==> src/rtl/tick_prescaler_if.sv <==
// Control/status bundle for tick_prescaler: run control in, tick/status out.
interface tick_prescaler_if #(
    parameter int DIV_W   = 16,
    parameter int BURST_W = 8
);
    logic               start;
    logic               stop;
    logic [DIV_W-1:0]   div;
    logic [BURST_W-1:0] burst_len;
    logic               tick;
    logic               busy;
    logic               done;
    logic [BURST_W-1:0] tick_count;

    modport master (
        output start, stop, div, burst_len,
        input  tick, busy, done, tick_count
    );

    modport slave (
        input  start, stop, div, burst_len,
        output tick, busy, done, tick_count
    );
endinterface

==> src/rtl/tick_prescaler.sv <==
// Programmable tick generator: one-cycle enable every div+1 cycles, optionally
// stopping after a fixed number of ticks with a done pulse.
module tick_prescaler #(
    parameter int DIV_W   = 16,
    parameter int BURST_W = 8
) (
    input  logic             clk,
    input  logic             reset,
    tick_prescaler_if.slave  bus
);
    typedef enum logic {IDLE, RUN} state_t;

    state_t             state_q, state_d;
    logic [DIV_W-1:0]   div_cnt_q, div_cnt_d;
    logic [DIV_W-1:0]   div_q, div_d;
    logic [BURST_W-1:0] len_q, len_d;
    logic [BURST_W-1:0] tick_count_q, tick_count_d;
    logic               done_q, done_d;
    logic               tick_w;
    logic               last_tick_w;

    assign tick_w      = (state_q == RUN) && (div_cnt_q == div_q);
    assign last_tick_w = tick_w && (len_q != '0) && (tick_count_q == len_q - BURST_W'(1));

    always_comb begin
        state_d      = state_q;
        div_cnt_d    = div_cnt_q;
        div_d        = div_q;
        len_d        = len_q;
        tick_count_d = tick_count_q;
        done_d       = 1'b0;
        case (state_q)
            IDLE: begin
                if (bus.start && !bus.stop) begin
                    div_d        = bus.div;
                    len_d        = bus.burst_len;
                    div_cnt_d    = '0;
                    tick_count_d = '0;
                    state_d      = RUN;
                end
            end
            RUN: begin
                div_cnt_d = tick_w ? '0 : div_cnt_q + DIV_W'(1);
                if (tick_w) begin
                    tick_count_d = tick_count_q + BURST_W'(1);
                end
                // Normal completion takes precedence over a coincident stop.
                if (last_tick_w) begin
                    state_d = IDLE;
                    done_d  = 1'b1;
                end else if (bus.stop) begin
                    state_d = IDLE;
                end
            end
            default: state_d = IDLE;
        endcase
    end

    always_ff @(posedge clk) begin
        if (!reset) begin
            state_q      <= IDLE;
            div_cnt_q    <= '0;
            div_q        <= '0;
            len_q        <= '0;
            tick_count_q <= '0;
            done_q       <= 1'b0;
        end else begin
            state_q      <= state_d;
            div_cnt_q    <= div_cnt_d;
            div_q        <= div_d;
            len_q        <= len_d;
            tick_count_q <= tick_count_d;
            done_q       <= done_d;
        end
    end

    assign bus.tick       = tick_w;
    assign bus.busy       = (state_q == RUN);
    assign bus.done       = done_q;
    assign bus.tick_count = tick_count_q;
endmodule

==> src/flat_wrapper.sv <==
// flat-port wrapper written by rule: the top's interface ports become plain ports
module tick_prescaler_flat 
#(
    parameter int DIV_W   = 16,
    parameter int BURST_W = 8
)
  (clk, reset, bus_start, bus_stop, bus_div, bus_burst_len, bus_tick, bus_busy, bus_done, bus_tick_count);
  tick_prescaler_if #(.DIV_W(DIV_W), .BURST_W(BURST_W)) bus_i ();
  input  logic clk;
  input  logic reset;
  input wire logic [$bits(bus_i.start)-1:0] bus_start;
  input wire logic [$bits(bus_i.stop)-1:0] bus_stop;
  input wire logic [$bits(bus_i.div)-1:0] bus_div;
  input wire logic [$bits(bus_i.burst_len)-1:0] bus_burst_len;
  output wire logic [$bits(bus_i.tick)-1:0] bus_tick;
  output wire logic [$bits(bus_i.busy)-1:0] bus_busy;
  output wire logic [$bits(bus_i.done)-1:0] bus_done;
  output wire logic [$bits(bus_i.tick_count)-1:0] bus_tick_count;
  assign bus_i.start = bus_start;
  assign bus_i.stop = bus_stop;
  assign bus_i.div = bus_div;
  assign bus_i.burst_len = bus_burst_len;
  assign bus_tick = bus_i.tick;
  assign bus_busy = bus_i.busy;
  assign bus_done = bus_i.done;
  assign bus_tick_count = bus_i.tick_count;
  tick_prescaler #(.DIV_W(DIV_W), .BURST_W(BURST_W)) u_core (.clk(clk), .reset(reset), .bus(bus_i));
endmodule
==> config.mk <==
export PLATFORM = asap7
export DESIGN_NAME = tick_prescaler_flat
export DESIGN_NICKNAME = d
export VERILOG_FILES = /design/src/rtl/tick_prescaler_if.sv /design/src/rtl/tick_prescaler.sv /design/src/flat_wrapper.sv
export SDC_FILE = /design/constraint.sdc
export NUM_CORES = 1
export LEC_CHECK = 0
export BUFFER_PORTS_ARGS = -buffer_cell BUFx4_ASAP7_75t_R
export CORE_ASPECT_RATIO = 1.75
export CORE_MARGIN = 1.5
export CORE_UTILIZATION = 45
export CORNER = TC
export DETAILED_ROUTE_END_ITERATION = 10
export HOLD_SLACK_MARGIN = 15.0
export PLACE_DENSITY = 0.69
export SLEW_MARGIN = 15
export SYNTH_ARGS = -nofsm -noshare
export SYNTH_HDL_FRONTEND = slang
export SYNTH_SLANG_ARGS = --single-unit
==> constraint.sdc <==
# times in ps, capacitances in fF
create_clock -name clk -period 409 [get_ports clk]
set_input_delay 102.25 -clock clk [delete_from_list [all_inputs] [get_ports clk]]
set_output_delay 102.25 -clock clk [all_outputs]
set_load 2 [all_outputs]
Word-level counts from Yosys, hierarchy flattened --
Index checks and enable logic that the tools add are counted.
Operators by class: $add $sub $neg 3, equality and inequality tests 4, multiplexer cells 11, bitwise gates (word level) 1, reductions and logical operators 9
Operator list (count):
- $mux W16 | 2
- $pmux W16 S2 | 1
- $add A16 B1 Y16 const B | 1
- $eq A16 B16 Y1 | 1
- $mux W8 | 2
- $pmux W8 S2 | 1
- $add A8 B1 Y8 const B | 1
- $eq A8 B8 Y1 | 1
- $reduce_bool A8 Y1 | 1
- $sub A8 B1 Y8 const B | 1
- $reduce_and A2 Y1 | 3
- $logic_and A1 B1 Y1 | 4
- $mux W1 | 4
- $ne A2 B1 Y1 const B | 1
- $ne A2 B2 Y1 const B | 1
- $pmux W1 S2 | 1
- $logic_not A1 Y1 | 1
- $not A1 Y1 | 1
Word-level totals: register bits after elaboration 50, input port bits 28, output and inout port bits 11, word-level logic and storage cells 34

Longest topological paths before layout --
Gate-level depths: netlist of run 1.
depth in word-level cells 6, gate-level depth with buffers 8, gate-level depth less buffers 6

Worst setup path after synthesis of run 1 --
Ideal clock, no wire load.
path kind register -> output, from reg u_core.div_cnt_q[12], to out bus_tick, arrival time 287.5 ps, required time 306.8 ps, slack 19.2 ps, cell stages (with the launch flop) 8, path buffers 2, cell sequence DFFHQNx1 XOR2x2 OR4x1 OR5x1 OR4x1 BUFx6f BUFx6f INVx1
Between the ends: longest elaborated chain between the ends 2
Ends and longest elaborated chain:
- start: declaration | line tick_prescaler.sv:14 | logic [DIV_W-1:0] div_cnt_q, div_cnt_d;
- start signal: assignment | line tick_prescaler.sv:69 | div_cnt_q <= div_cnt_d;
- $eq A16 B16 Y1 | line tick_prescaler.sv:22 | assign tick_w = (state_q == RUN) && (div_cnt_q == div_q);
- $logic_and A1 B1 Y1 | line tick_prescaler.sv:22
- end: declaration | line flat_wrapper.sv:15 | output wire logic [$bits(bus_i.tick)-1:0] bus_tick;
No other way between the ends.

Worst setup path after layout of run 1 --
from reg u_core.div_cnt_q[11], to out bus_tick
Same word-level chain as after synthesis.

==> results.cfg, run 1 <==
[outcome]
status = complete, but fails checks
violations = negative setup slack

[pwr]
p_clk_share_pct = 32.3
ir_drop_v = 0.00228
p_int_w = 0.000229
pwr-share-seq_pct = 51.4
power.density_mw_per_mm2 = 6350
power.leakage_nw = 43.2
comb_power_share_pct = 16.2
p_sw_share_pct = 24.5
p_switching_w = 0.0000743

[timing]
finalSetupViolCount = 1
worst_slack_ps = -4.34
tightest_slew_ps = 115
finalSetupTns_ps = -4.34
period_share_pct = 101
hold_ws_ps = 69.8
drv_slew = 0
maxSlewHeadroom_pct = 64.1
min_period_ps = 413
finalHoldViolations = 0
rsz0062_at_grt = yes
fin_skew_ps = 4.48
fmax_ghz = 2.42

[clock_tree]
clkTransAtPathRegs_ps = 29
root_buffer = BUFx4
cts_tree = done
cts_buffer_depth = 2
cts_sinks = 50
cts_buffers = 5
clk_latency_ps = 60
cts_max_level = 2

[floorplan]
fp.dieArea_um2 = 158
placementRows = 46
io_pins = 39
core_area_um2 = 88.5
die_y_um = 15.6
fp.dieW_um = 10.2
initial_core_util_pct = 45.8

[cells_and_area]
n_fill_cell = 461
mostFrequentLayoutCells = DFFHQNx1, BUFx4, NAND2x1
layout-drive-gt1-share_pct = 43.1
fin_util_pct = 54.0
fin_cells = 433
areaGrowthSynthToFinish_pct = 17.9
final_common_cell = DFFHQNx1
n_antenna_cell = 0
nets = 368

[setup_path]
cp.required_ps = 307
worstPathArrival_ps = 311
worstRegToRegCells = 7
cp-end-kind = output pin
r2r_end = u_core.div_cnt_q[15]
r2r_slack_ps = 70
start_kind = flop
r2r_start = u_core.div_cnt_q[3]
path_class = reg2out
worst-path-max-fanout = 2

[logic_synthesis]
syn-cell-area_um2 = 40.5
synthXorXnorAreaFrac_pct = 8.74
synth_compound_area_share_pct = 23.7
ys_types = 38
synth_top_area_share_pct = 36.0
synthesis.nets = 329
yosysWarnings = 1
syn_inst = 301
syn_area_per_cell_um2 = 0.135
synth_seq_cells = 50
synth-simple-area-share_pct = 24.9
synth_comb_area_leader = simple AND/OR/NAND/NOR gates
yosysTopAreaCell = DFFHQNx1
synthAdderAreaFrac_pct = 0
ys_seq_area_share_pct = 36.0
ys_top_cells_by_area = DFFHQNx1, OA211x2, NAND2x1

[routing]
drt-total-wl_um = 779
drtPass1Iterations = 3
num_vias = 2740
vias_per_cell = 6.33
drt_iter0_markers = 70
post_drt_wl_per_cell_um = 1.80
ant_nets = 0
route.detailed.drc = 0

[place]
dpl.hpwl_um = 593
place_congestion = 0.538
placedCellCount = 418
io_buffer_count = 38
pre_cts_slack_ps = 34.7

[global_routing]
grt_max_degree = 48
grt_pass1_vias = 2577
grt_util_all_layers_pct = 6.21
grt-ovfl-total = 0
grt_pass1_wl_mm = 1.24

[worst_hold_path]
min_path_cells = 2
min-delay-start = u_core.bus.tick_count[7]
hp-class = reg2reg
min_to = u_core.bus.tick_count[7]

[run]
cap_violations = 0
==> power groups by stage <==
stage / clock [W] / sequential, W / combinational [W]
after floorplan: 0 / 0.000161 / 0.0000392
after global placement: 0 / 0.000163 / 0.0000480
after detailed placement: 0 / 0.000163 / 0.0000482
after CTS: 0.0000997 / 0.000156 / 0.0000493
after global routing: 0.000103 / 0.000157 / 0.0000512
final: 0.0000981 / 0.000156 / 0.0000493
==> worst max path at each step <==
stage,startpoint,to,cells past startpoint
4_1_cts,u_core.div_q[6],bus_tick,6
3_3_place_gp,u_core.div_cnt_q[12],bus_tick,6
3_5_place_dp,u_core.div_cnt_q[12],bus_tick,6
2_1_floorplan,u_core.div_cnt_q[12],bus_tick,7
6_report,u_core.div_cnt_q[11],bus_tick,6
5_1_grt,u_core.div_cnt_q[3],bus_tick,6
==> flip-flops by register name (all words and copies together) (netlist names) <==
signal and count:
u_core.div_cnt_q 16, u_core.len_q 8, u_core.div_q 16, u_core.bus.tick_count 8
u_core.bus.done 1, u_core.bus.busy 1
==> kinds of logic (layout without fill, tap and decap cells) <==
family / count (synthesis) / after routing
compound gates: 75 / 75
xor+xnor: 22 / 22
buf+inv: 47 / 87
flops: 50 / 50
simple gates: 107 / 107
==> Yosys cell counts, drive strengths merged <==
cell,number
AND5,2
AOI21,4
OA31,1
OA211,29
DFFHQN,50
XNOR2,7
OAI22,2
OR3,15
OR2,9
INV,32
BUF,15
OAI21,4
OA21,8
XOR2,15
AO31,6
AO221,4
AOI211,1
AND2,11
NAND3,2
AO21,7
AND3,8
AO22,9
NOR3,1
NOR2,12
AND4,4
OR4,7
NAND2,33
OR5,3
==> area by class of cell <==
class                           count  area [µm²]  area share (%)
Multi-Input combinational cell    204        23.3            48.7
Sequential cell                    50        14.6            30.5
Timing Repair Buffer               47        4.74            9.92
Tap cell                           92        2.68            5.62
Inverter                           32        1.40            2.93
Clock buffer                        7        1.02            2.14
Clock inverter                      1      0.0729           0.153
==> worst max-delay path: stages, from the launching register on <==
cell and delay (ps):
DFFHQNx1 59, XOR2x2 31, OR4x1 37, OR5x1 44, OR4x1 45, INVx1 14, BUFx4f 19
==> stage by stage <==
step / total power (W) / instance area (µm²)
2_1_floorplan: 0.000201 / 40.5
3_3_place_gp: 0.000211 / 46.0
3_5_place_dp: 0.000211 / 46.0
4_1_cts: 0.000305 / 47.8
5_1_grt: 0.000311 / 47.8
6_report: 0.000303 / 47.8
==> per-layer routing <==
metal | track usage, % | part of all wire [%] | routed length [µm]
M7 | 0 | 0 | 0
M6 | 0 | 0 | 0
M5 | 2.59 | 4.7 | 37
M4 | 1.86 | 5.3 | 41
M3 | 14.5 | 58 | 448
M2 | 10.7 | 32 | 252
==> repair_timing <==
item                                    4_1_cts  5_1_grt
endpoints found under the setup margin        1        1
resized for setup                             1        0
hold buffers                                  0        0
pin swaps                                     5        1
setup buffers                                 7        0
Note: power is estimated with default switching activity, not from simulation.
==> run 2, diff against run 1 <==
--- a/config.mk
+++ b/config.mk
@@ -5,14 +5,16 @@
 export SDC_FILE = /design/constraint.sdc
 export NUM_CORES = 1
 export LEC_CHECK = 0
-export BUFFER_PORTS_ARGS = -buffer_cell BUFx4_ASAP7_75t_R
+export CELL_PAD_IN_SITES_DETAIL_PLACEMENT = 1
+export CELL_PAD_IN_SITES_GLOBAL_PLACEMENT = 2
 export CORE_ASPECT_RATIO = 1.75
 export CORE_MARGIN = 1.5
-export CORE_UTILIZATION = 45
+export CORE_UTILIZATION = 42
 export CORNER = TC
 export DETAILED_ROUTE_END_ITERATION = 10
+export DONT_BUFFER_PORTS = 1
 export HOLD_SLACK_MARGIN = 15.0
-export PLACE_DENSITY = 0.69
+export PLACE_DENSITY = 0.85
 export SLEW_MARGIN = 15
 export SYNTH_ARGS = -nofsm -noshare
 export SYNTH_HDL_FRONTEND = slang
==> run 2 against run 1 <==
The flow now finishes without violations. Sequential power hardly changed. Clock-buffer cell count is 2 lower. Combinational power is 19% lower. Via count is 5.7% lower. Wire length is 5.4% higher.
==> results.cfg, run 2 (synthesis gave the netlist of run 1 again) <==
[clock_tree]
root_buffer = BUFx4
clk_latency_ps = 62
cts_max_level = 2
hold_buffers = 0
cts_sinks = 50
cts_buffers = 5
cts_buffer_depth = 2
cts_tree = done
clkTransAtPathRegs_ps = 34

[cells_and_area]
mostFrequentLayoutCells = DFFHQNx1, NAND2x1, INVx1
layout-drive-gt1-share_pct = 36.1
areaGrowthSynthToFinish_pct = 7.59
final_common_cell = DFFHQNx1
n_antenna_cell = 0
reg_top3 = u_core.div_cnt_q x16, u_core.div_q x16
nets = 330
fin_cells = 396
fin_util_pct = 46.4

[global_routing]
grt_max_degree = 48
grt_pass1_vias = 2578
grt_util_all_layers_pct = 6.04
grt-ovfl-total = 0
grt_pass1_wl_mm = 1.28

[timing]
finalHoldViolations = 0
maxSlewHeadroom_pct = 67.8
finalSetupViolCount = 0
finalSetupTns_ps = 0
min_period_ps = 399
drv_slew = 0
tightest_slew_ps = 103
fmax_ghz = 2.51
fin_skew_ps = 6.56
hold_ws_ps = 35.5
period_share_pct = 97.5
rsz0062_at_grt = no

[routing]
ant_nets = 0
drtPass1Iterations = 4
route.detailed.drc = 0
post_drt_wl_per_cell_um = 2.07
vias_per_cell = 6.53
drt_iter0_markers = 49
drt-total-wl_um = 821
num_vias = 2584

[setup_path]
cp.required_ps = 307
cp-end-kind = output pin
r2r_end = u_core.div_cnt_q[14]
r2r_start = u_core.div_cnt_q[3]
crit_end = bus_tick
worstRegToRegCells = 7
cp-startpoint = u_core.div_cnt_q[6]
worstPathArrival_ps = 296
start_kind = flop
worst-path-max-fanout = 2
path_class = reg2out
r2r_slack_ps = 71

[worst_hold_path]
min_path_cells = 1
hp-class = in2reg
min-delay-start = reset

[pwr]
p_sw_share_pct = 27.0
power.density_mw_per_mm2 = 6250
power.leakage_nw = 36.9
pwr-share-seq_pct = 57.2
p_int_w = 0.000199
comb_power_share_pct = 14.6
p_switching_w = 0.0000737
ir_drop_v = 0.00151
p_clk_share_pct = 28.2

[place]
placedCellCount = 382
dpl.hpwl_um = 632
io_buffer_count = 0
place_congestion = 0.536

[floorplan]
die_y_um = 16.0
io_pins = 39
fp.dieW_um = 10.4
initial_core_util_pct = 43.2
core_area_um2 = 93.9
fp.dieArea_um2 = 167
placementRows = 47

[outcome]
status = complete, no violations

[run]
cap_violations = 0
[run 2: layout make-up]
class | count | area [µm²]
clock buffer | 5 | 0.510
clock inverter | 2 | 0.233
fill | 583 | 50.3
inverter | 32 | 1.41
multi-input combinational | 204 | 23.3
sequential | 50 | 14.6
tap | 94 | 2.74
timing repair buffer | 9 | 0.846
[run 2: worst max-delay path, stage by stage (launching register included)]
cell and delay [ps]:
DFFHQNx1 61, XOR2x2 32, OR4x1 35, OR5x1 45, OR4x1 48, INVx2 15
[run 2: how the worst min path moves through the flow]
stage                     slack (ps)                  endpoint
after floorplan                   67  u_core.bus.tick_count[7]
after global placement            69  u_core.bus.tick_count[7]
after detailed placement          70  u_core.bus.tick_count[7]
after CTS                         39  u_core.bus.tick_count[0]
after global routing              36  u_core.bus.tick_count[0]
final                             36  u_core.bus.tick_count[0]
[run 2: through the flow]
step                total power [W]  setup slack, ps  area (µm²)
CTS                        0.000274           0.0281        43.5
detailed placement         0.000202             51.6        42.2
floorplan                  0.000201             19.2        40.5
finish                     0.000273             10.3        43.6
global placement           0.000201             53.5        42.2
global route               0.000280            0.532        43.6
[run 2: timing repair]
action                     CTS  global route
gates resized for setup      0             1
cloned                       0             0
pin swaps                    0             2
setup endpoints to repair    1             1
hold endpoints to repair     0             0
setup buffers                6             1
[run 2: power groups by stage]
| stage | registers (W) | logic, W | clock network [W] |
|---|---|---|---|
| after global routing | 0.000156 | 0.0000417 | 0.0000818 |
| after detailed placement | 0.000162 | 0.0000391 | 0 |
| after CTS | 0.000156 | 0.0000399 | 0.0000774 |
| after floorplan | 0.000161 | 0.0000392 | 0 |
| final | 0.000156 | 0.0000398 | 0.0000768 |
| after global placement | 0.000162 | 0.0000389 | 0 |
[run 2: metal layers]
metal / global-route usage, % / routed length, µm / up-vias
M2: 9.42 / 246 / 1409
M6: 0 / 0 / 0
M3: 14.5 / 478 / 97
M1: - / - / 1049
M5: 2.59 / 42 / 0
M7: 0 / 0 / -
M4: 2.47 / 53 / 29
==> run 3, diff against run 2 <==
==> constraint.sdc (replaced) <==
# times in ps, capacitances in fF
create_clock -name clk -period 409 [get_ports clk]
set_input_delay 122.7 -clock clk [delete_from_list [all_inputs] [get_ports clk]]
set_output_delay 122.7 -clock clk [all_outputs]
set_load 2 [all_outputs]
==> run 3 against run 2 <==
Register-to-register slack got worse by 2 ps. First-iteration DRC count is 12% lower. Utilization up 0.56 points. Sequential power barely moved. Die area unchanged. Largest power group unchanged. Via count down 0.70%. Clock-buffer cell count rose by 2. Sequential share of layout area fell by 0.40 points. The run now ends with negative setup slack unresolved. Non-clock buffer count up 1. Largest cell class unchanged. Critical path type unchanged. Worst setup slack got worse by 19 ps. Combinational power is 2% higher. Clock skew shrank 2.3 ps.
==> results.cfg, run 3 (synthesis gave the netlist of run 1 again) <==
[timing]
worst_slack_ps = -8.65
hold_ws_ps = 61.4
min_period_ps = 418
finalHoldViolations = 0
drv_slew = 0
rsz0062_at_grt = yes
fin_skew_ps = 4.28
fmax_ghz = 2.39
finalSetupViolCount = 1
period_share_pct = 102
maxSlewHeadroom_pct = 70.8
tightest_slew_ps = 93.3

[clock_tree]
cts_buffers = 5
cts_sinks = 50
clk_latency_ps = 60
cts_tree = done
root_buffer = BUFx4
cts_buffer_depth = 2
cts_max_level = 2
clkTransAtPathRegs_ps = 31

[place]
pre_cts_slack_ps = 32.5
place_congestion = 0.524
dpl-instance-area_um2 = 42.2
placedCellCount = 382
io_buffer_count = 0
dpl.hpwl_um = 638

[setup_path]
worstPathArrival_ps = 295
path_class = reg2out
crit_chain = XOR2x2 > OR4x1 > OR5x1 > OR4x1 > INVx2
cp-end-kind = output pin
worstRegToRegCells = 7
worst-path-max-fanout = 2
cp.required_ps = 286
slowest_stage = DFFHQNx1
start_kind = flop
cp_common_cell = OR4x1
max_stage_delay_ps = 60

[pwr]
ir_drop_v = 0.00176
p_switching_w = 0.0000747
p_sw_share_pct = 24.8
comb_power_share_pct = 13.4
power.density_mw_per_mm2 = 6820
power.leakage_nw = 37.7
p_int_w = 0.000226
p_clk_share_pct = 34.7
pwr-share-seq_pct = 51.9

[cells_and_area]
reg_top3 = u_core.div_cnt_q x16, u_core.div_q x16
nets = 331
multi_input_area_um2 = 23.3
n_fill_cell = 598
areaGrowthSynthToFinish_pct = 8.89
ff_latch_area_um2 = 14.6
n_antenna_cell = 0
mostFrequentLayoutCells = DFFHQNx1, NAND2x1, INVx1
layout-drive-gt1-share_pct = 36.5
fin_cells = 398
post-route-cell-area_um2 = 44.1
final_common_cell = DFFHQNx1

[floorplan]
fp.dieW_um = 10.4
io_pins = 39
fp.dieArea_um2 = 167
die_y_um = 16.0
placementRows = 47
core_area_um2 = 93.9
initial_core_util_pct = 43.2

[run]
cap_violations = 0

[routing]
post_drt_wl_per_cell_um = 2.10
drt_iter0_markers = 43
wl_m3_um = 484
drt-total-wl_um = 837
ant_nets = 0
highest_layer = M5
drtPass1Iterations = 4
vias_per_cell = 6.45
wl_m4_um = 52
route.detailed.drc = 0
m2_length_um = 258
num_vias = 2566

[worst_hold_path]
hp-class = in2reg
min_path_cells = 1

[global_routing]
grt-ovfl-total = 0
grt_util_all_layers_pct = 6.21
grt_max_degree = 50
grt_pass1_vias = 2561
grt_pass1_wl_mm = 1.31

[outcome]
violations = negative setup slack
status = complete, but fails checks
[run 3: worst max-delay path: cells and delay by family, from the launching register on]
kind | cells | cell delay, ps
xor gates and xnor gates | 1 | 32
buffers and inverters | 1 | 16
DFF | 1 | 60
and+or+nand+nor | 3 | 127
[run 3: area by class of cell]
cell class,instances,area share [%]
Multi-Input combinational cell,204,52.7
Sequential cell,50,33.0
Timing Repair Buffer,10,2.12
Clock buffer,7,2.41
Clock inverter,1,0.264
Inverter,32,3.21
Tap cell,94,6.21
[run 3: repair_timing]
action                                  CTS  global route
hold endpoints to repair                  0             0
setup buffers                             8             0
endpoints found under the setup margin    1             1
cloned                                    0             0
gates resized for setup                   1             0
hold buffers                              0             0
pin swaps                                 5             1
[run 3: worst paths after layout]
path	to	slack (ps)	from
setup reg to reg	u_core.div_cnt_q[11]	69	u_core.div_cnt_q[3]
setup / recovery	bus_tick	-9	u_core.div_q[11]
hold reg to reg	u_core.bus.tick_count[7]	71	u_core.bus.tick_count[7]
hold / removal	u_core.bus.tick_count[0]	61	reset
[run 3: metrics by stage]
stage | TNS, ps | total power [W] | utilization [%]
after floorplan | 0 | 0.000201 | -
final | -8.65 | 0.000301 | 47.0
after CTS | -10.7 | 0.000302 | 47.0
after detailed placement | 0 | 0.000201 | 45.0
after global routing | -19.6 | 0.000308 | 47.0
after global placement | 0 | 0.000201 | 45.0
[run 3: power by group through the flow]
stage | Clock (W) | Combinational, W | Sequential, W
finish | 0.000104 | 0.0000405 | 0.000156
global route | 0.000109 | 0.0000424 | 0.000157
CTS | 0.000105 | 0.0000406 | 0.000156
detailed placement | 0 | 0.0000388 | 0.000163
global placement | 0 | 0.0000385 | 0.000163
floorplan | 0 | 0.0000392 | 0.000161
[run 3: layer usage]
metal	up-vias	track usage, %
M7	-	0
M6	0	0
M5	0	2.71
M4	29	2.61
M3	76	14.7
M2	1410	9.75
M1	1051	-
